## src/rtl/io_write_buffer.sv

```systemverilog
// Snooping write buffer between the CPU bus and a UART host buffer: queues bytes written to
// the IO port, drains them whenever downstream has room, and tracks program-stop completion.
module io_write_buffer #(
  parameter int DEPTH_LOG = 4,
  parameter int AF_MARGIN = 2
) (
  input  logic                 clk_in,
  input  logic                 rst_in,
  input  logic                 rdy_in,
  input  logic [31:0]          mem_a,
  input  logic [7:0]           mem_dout,
  input  logic                 mem_wr,
  input  logic                 hci_full,
  output logic                 tx_en,
  output logic [7:0]           tx_data,
  output logic                 io_buffer_full,
  output logic                 prog_done,
  output logic                 overflow,
  output logic [DEPTH_LOG:0]   count
);

  localparam int DEPTH = 1 << DEPTH_LOG;
  localparam logic [DEPTH_LOG:0]   DEPTH_CNT = (DEPTH_LOG + 1)'(DEPTH);
  localparam logic [DEPTH_LOG:0]   AF_CNT    = (DEPTH_LOG + 1)'(AF_MARGIN);
  localparam logic [DEPTH_LOG:0]   CNT_ONE   = (DEPTH_LOG + 1)'(1);
  localparam logic [DEPTH_LOG-1:0] PTR_ONE   = DEPTH_LOG'(1);

  logic [7:0]           mem [DEPTH];
  logic [DEPTH_LOG-1:0] wr_ptr;
  logic [DEPTH_LOG-1:0] rd_ptr;
  logic                 stop_pending;

  logic                 io_sel;
  logic                 enq_req;
  logic                 stop_req;
  logic                 deq;
  logic                 full;
  logic                 enq;
  logic                 drop;
  logic [DEPTH_LOG:0]   free_slots;

  // Only the port-select and register-offset bits of the address are decoded.
  logic unused_addr_bits;
  assign unused_addr_bits = ^{mem_a[31:18], mem_a[15:3]};

  // NOTE: every signal gets a value at the top of always_comb so no path can infer a latch.
  always_comb begin
    io_sel     = rdy_in & mem_wr & (mem_a[17:16] == 2'b11);
    enq_req    = io_sel & (mem_a[2:0] == 3'b000) & (mem_dout != 8'h00) & ~stop_pending;
    stop_req   = io_sel & (mem_a[2:0] == 3'b100);
    deq        = rdy_in & ~hci_full & (count != '0);
    full       = (count == DEPTH_CNT);
    // A full FIFO still takes a byte when the head leaves in the same cycle.
    enq        = enq_req & (~full | deq);
    drop       = enq_req & full & ~deq;
    free_slots = DEPTH_CNT - count;
    io_buffer_full = (free_slots <= AF_CNT);
  end

  // NOTE: the storage array has no reset; the pointers and count define what is valid.
  always_ff @(posedge clk_in) begin
    if (enq && !rst_in) begin
      mem[wr_ptr] <= mem_dout;
    end
  end

  // NOTE: sequential state uses non-blocking assignments so every register samples pre-edge values.
  always_ff @(posedge clk_in) begin
    if (rst_in) begin
      wr_ptr       <= '0;
      rd_ptr       <= '0;
      count        <= '0;
      stop_pending <= 1'b0;
      prog_done    <= 1'b0;
      overflow     <= 1'b0;
      tx_en        <= 1'b0;
      tx_data      <= 8'h00;
    end else if (rdy_in) begin
      tx_en <= deq;
      if (deq) begin
        tx_data <= mem[rd_ptr];
        rd_ptr  <= rd_ptr + PTR_ONE;
      end
      if (enq) begin
        wr_ptr <= wr_ptr + PTR_ONE;
      end
      case ({enq, deq})
        2'b10:   count <= count + CNT_ONE;
        2'b01:   count <= count - CNT_ONE;
        default: count <= count;
      endcase
      if (drop) begin
        overflow <= 1'b1;
      end
      if (stop_req) begin
        stop_pending <= 1'b1;
      end
      // An empty FIFO means the final byte's dequeue edge has already passed.
      if (stop_pending && (count == '0)) begin
        prog_done <= 1'b1;
      end
    end else begin
      tx_en <= 1'b0;
    end
  end

endmodule

```

## config.mk

```make
export PLATFORM = ihp-sg13g2
export DESIGN_NAME = io_write_buffer
export DESIGN_NICKNAME = d
export VERILOG_FILES = /design/src/rtl/io_write_buffer.sv
export SDC_FILE = /design/constraint.sdc
export NUM_CORES = 1
export LEC_CHECK = 0
export ABC_AREA = 1
export BUFFER_PORTS_ARGS = -buffer_cell sg13g2_buf_2
export CAP_MARGIN = 5
export CORE_AREA = 20 20 178 181
export DETAILED_ROUTE_END_ITERATION = 10
export DIE_AREA = 0 0 198 201
export HOLD_SLACK_MARGIN = 0.1
export PLACE_DENSITY = 0.79
export SLEW_MARGIN = 20
export SYNTH_ARGS = -nofsm -noshare
export SYNTH_HDL_FRONTEND = slang
export SYNTH_SLANG_ARGS = --single-unit
export TNS_END_PERCENT = 20
```

## constraint.sdc

```tcl
create_clock -name clk_in -period 1.9 [get_ports clk_in]
set_clock_uncertainty 0.05 [all_clocks]
set_input_delay 0.095 -clock clk_in [delete_from_list [all_inputs] [get_ports clk_in]]
set_output_delay 0.095 -clock clk_in [all_outputs]
set_load 0.005 [all_outputs]
```

==> impl_metrics.ini <==
[sta]
fmax_mhz = 578.0
hold_violations = 0
slew_headroom = 0.8748
rsz0062_at_grt = no
drv_fanout = 1
worstMarginPinSlew_ps = 314.0
setup-tns-final_ps = 0
fin_crit_sh = 0.9106
setup_viol = 0
final_max_slew_viol_count = 0
fin_crit_ps = 1730

[finish]
drive_above_1_share = 0.1355
postLayoutCoreUtil = 0.6892
layout.nets = 1169
n_antenna_cell = 0
synthToLayoutAreaGrowth_pct = 24.45

[power]
p_leak_nw = 581.5
pwr_density_cell_nw_per_um2 = 500.0
p_total_mw = 8.408
vdd_ir_drop_max_v = 0.009920

[floorplan]
taps = 0
dieArea_um2 = 39800
die_w_um = 198
initial_core_util = 0.5538
fp-row-count = 41
core_area_um2 = 24400
io_pins = 62
die_h_um = 201

[cts]
cts_resized = 0
cts_root_buffer = buf_8
htreeDepth = 5
cts_tree = done
clockBufferDepth = 3
clock_latency_ps = 370
clk_pin_slew_ps = 30
cts_buffers = 49
clkSinkCount = 153

[drt]
route.detailed.drc = 0
drtAntennaViolNets = 0
wl_per_cell_um = 23.85
drtIter0Drc = 441
num_vias = 6491
finalWirelength_mm = 26.93
via_per_inst = 5.749
drt_pass1_iterations = 5

[synth]
yosys_register_bits = 153
yosysSeqAreaShare = 0.5547
synthXorXnorAreaFrac = 0.002149
syn_area_per_cell_um2 = 16.26
synth_compound_area_frac = 0.1489
syn_inst = 831
yosysTopAreaCell = dfrbpq_1
synthTopCellsByArea = dfrbpq_1, o21ai_1, nand2_1
synth-simple-area-share = 0.2345
synthMuxAreaShare = 0
ys.warnings.count = 1
synth_comb_area_leader = simple AND/OR/NAND/NOR gates
yosysUniqueCellTypes = 27
synthesis.area_um2 = 13510
synth_top_cell_area_share = 0.5547
synth_ff_type = dfrbpq_1

[setup_path]
reg2reg_setup_slack_ps = 170
rr_endpoint = mem[14][7]
crit_top_cell = nand2_2
slowest_delay_ps = 280
reg2reg_depth = 12
crit_slowest_cell = nor3_2
cp-start-kind = flop
worstSetupEndpointType = flop
criticalPathCategory = reg2reg
r2r-start = stop_pending
cp.required_ps = 2070
critPathMaxFanout = 7
arrival_ps = 1900
setup.worst_path.start = stop_pending
crit_path_cell_trace = nor2_2, nand2_2, nor2_2, inv_2, nor2_2, nand2_2, inv_4, nand2_2, nor3_2, nand2_2, buf_1, o21ai_1

[worst_hold_path]
whs_path_depth = 4
min_from = mem_dout[5]
hold_class = in2reg
whs_endpoint = mem[1][5]

[global_routing]
grt_pass1_wl_mm = 41.28
grt_max_degree = 17
grt_antenna_before_repair = 0
overflow = 0
grt_use_total = 0.09086
grt_pass1_vias = 6275

[run_status]
violations = fanout limit
status = finished with violations

[place]
dp_hpwl_mm = 19.34
portBuffers = 34
gp_congestion = 0.4684

[flow_run]
max_cap_violations = 0
flip-flops by register name (all words and copies together), names as in the netlist:
register	flops
tx_en	1
stop_pending	1
rd_ptr	4
overflow	1
prog_done	1
count	5
wr_ptr	4
tx_data	8
mem	128
repair_timing:
item,4_1_cts,5_1_grt
setup buffers,0,0
hold buffers,15,0
endpoints found under the hold margin,35,0
kinds of logic after synthesis:
family | after synthesis
and+or+nand+nor | 370
AOI/OAI and AO/OA | 216
DFF | 153
buffers and inverters | 89
xor gates and xnor gates | 2
other | 1
synthesized netlist by cell type, drive strengths merged (6+ instances only):
master	number
nand3	65
dfrbpq	153
nor2b	6
buf	51
nand2	186
o21ai	150
a22oi	15
nor3	8
nand2b	58
a21oi	47
inv	38
nor2	41
worst max-delay path by stage:
stage | to | slack (ps) | depth (start not counted)
6_report | mem[14][7] | 170 | 12
5_1_grt | mem[14][0] | 80 | 12
4_1_cts | mem[14][7] | 240 | 12
3_5_place_dp | mem[14][7] | 250 | 12
3_3_place_gp | mem[14][0] | 340 | 12
2_1_floorplan | mem[0][2] | 600 | 12
critical path, delay by kind of cell (launching register included):
kind | cells | cell delay [ps]
AO/OA/AOI/OAI | 1 | 130
buffers and inverters | 3 | 270
flip-flops | 1 | 200
AND/OR/NAND/NOR | 8 | 940
metal layers:
layer	track usage	up-vias	routed length (um)
Metal1	-	3350	-
Metal2	0.2384	2920	14330
Metal3	0.1364	217	11170
Metal4	0.001366	4	1407
Metal5	0	-	17
where the power goes:
group	total, mW	switching [mW]	internal [mW]
clock network	3.61	1.11	2.50
registers	4.43	0.0178	4.41
logic	0.370	0.245	0.125
through the flow:
stage               setup slack, ps  instance area (um2)  hold WS, ps  instances
CTS                           236.7                16820        103.2       1129
global placement              338.3                15030        224.6       1058
finish                        169.8                16820        107.8       1129
global route                  80.17                16820        128.0       1129
floorplan                     603.5                14620        160.8        983
detailed placement            250.5                15030        228.9       1058
cell usage in the layout (no fill, tap or decap), types with 7 or more instances in the layout:
cell / count
a21oi_1: 46
a22oi_1: 15
buf_1: 85
buf_16: 16
buf_2: 40
buf_8: 33
dfrbpq_1: 153
dlygate4sd3_1: 15
inv_1: 40
nand2_1: 139
nand2_2: 47
nand2b_1: 58
nand3_1: 65
nor2_1: 34
nor2_2: 7
o21ai_1: 150
tiehi: 153
final cells by class:
type                    count  area, um2
multi-input cells         588       5209
repair buffers            141       1239
flip-flops and latches    153       7495
clock buffers              49       1504
inverters                  38      219.5
tie cells                 153       1110
clock inverters             7      38.10
fillers                  1131       7584
Power figures use the tool's default switching activity.
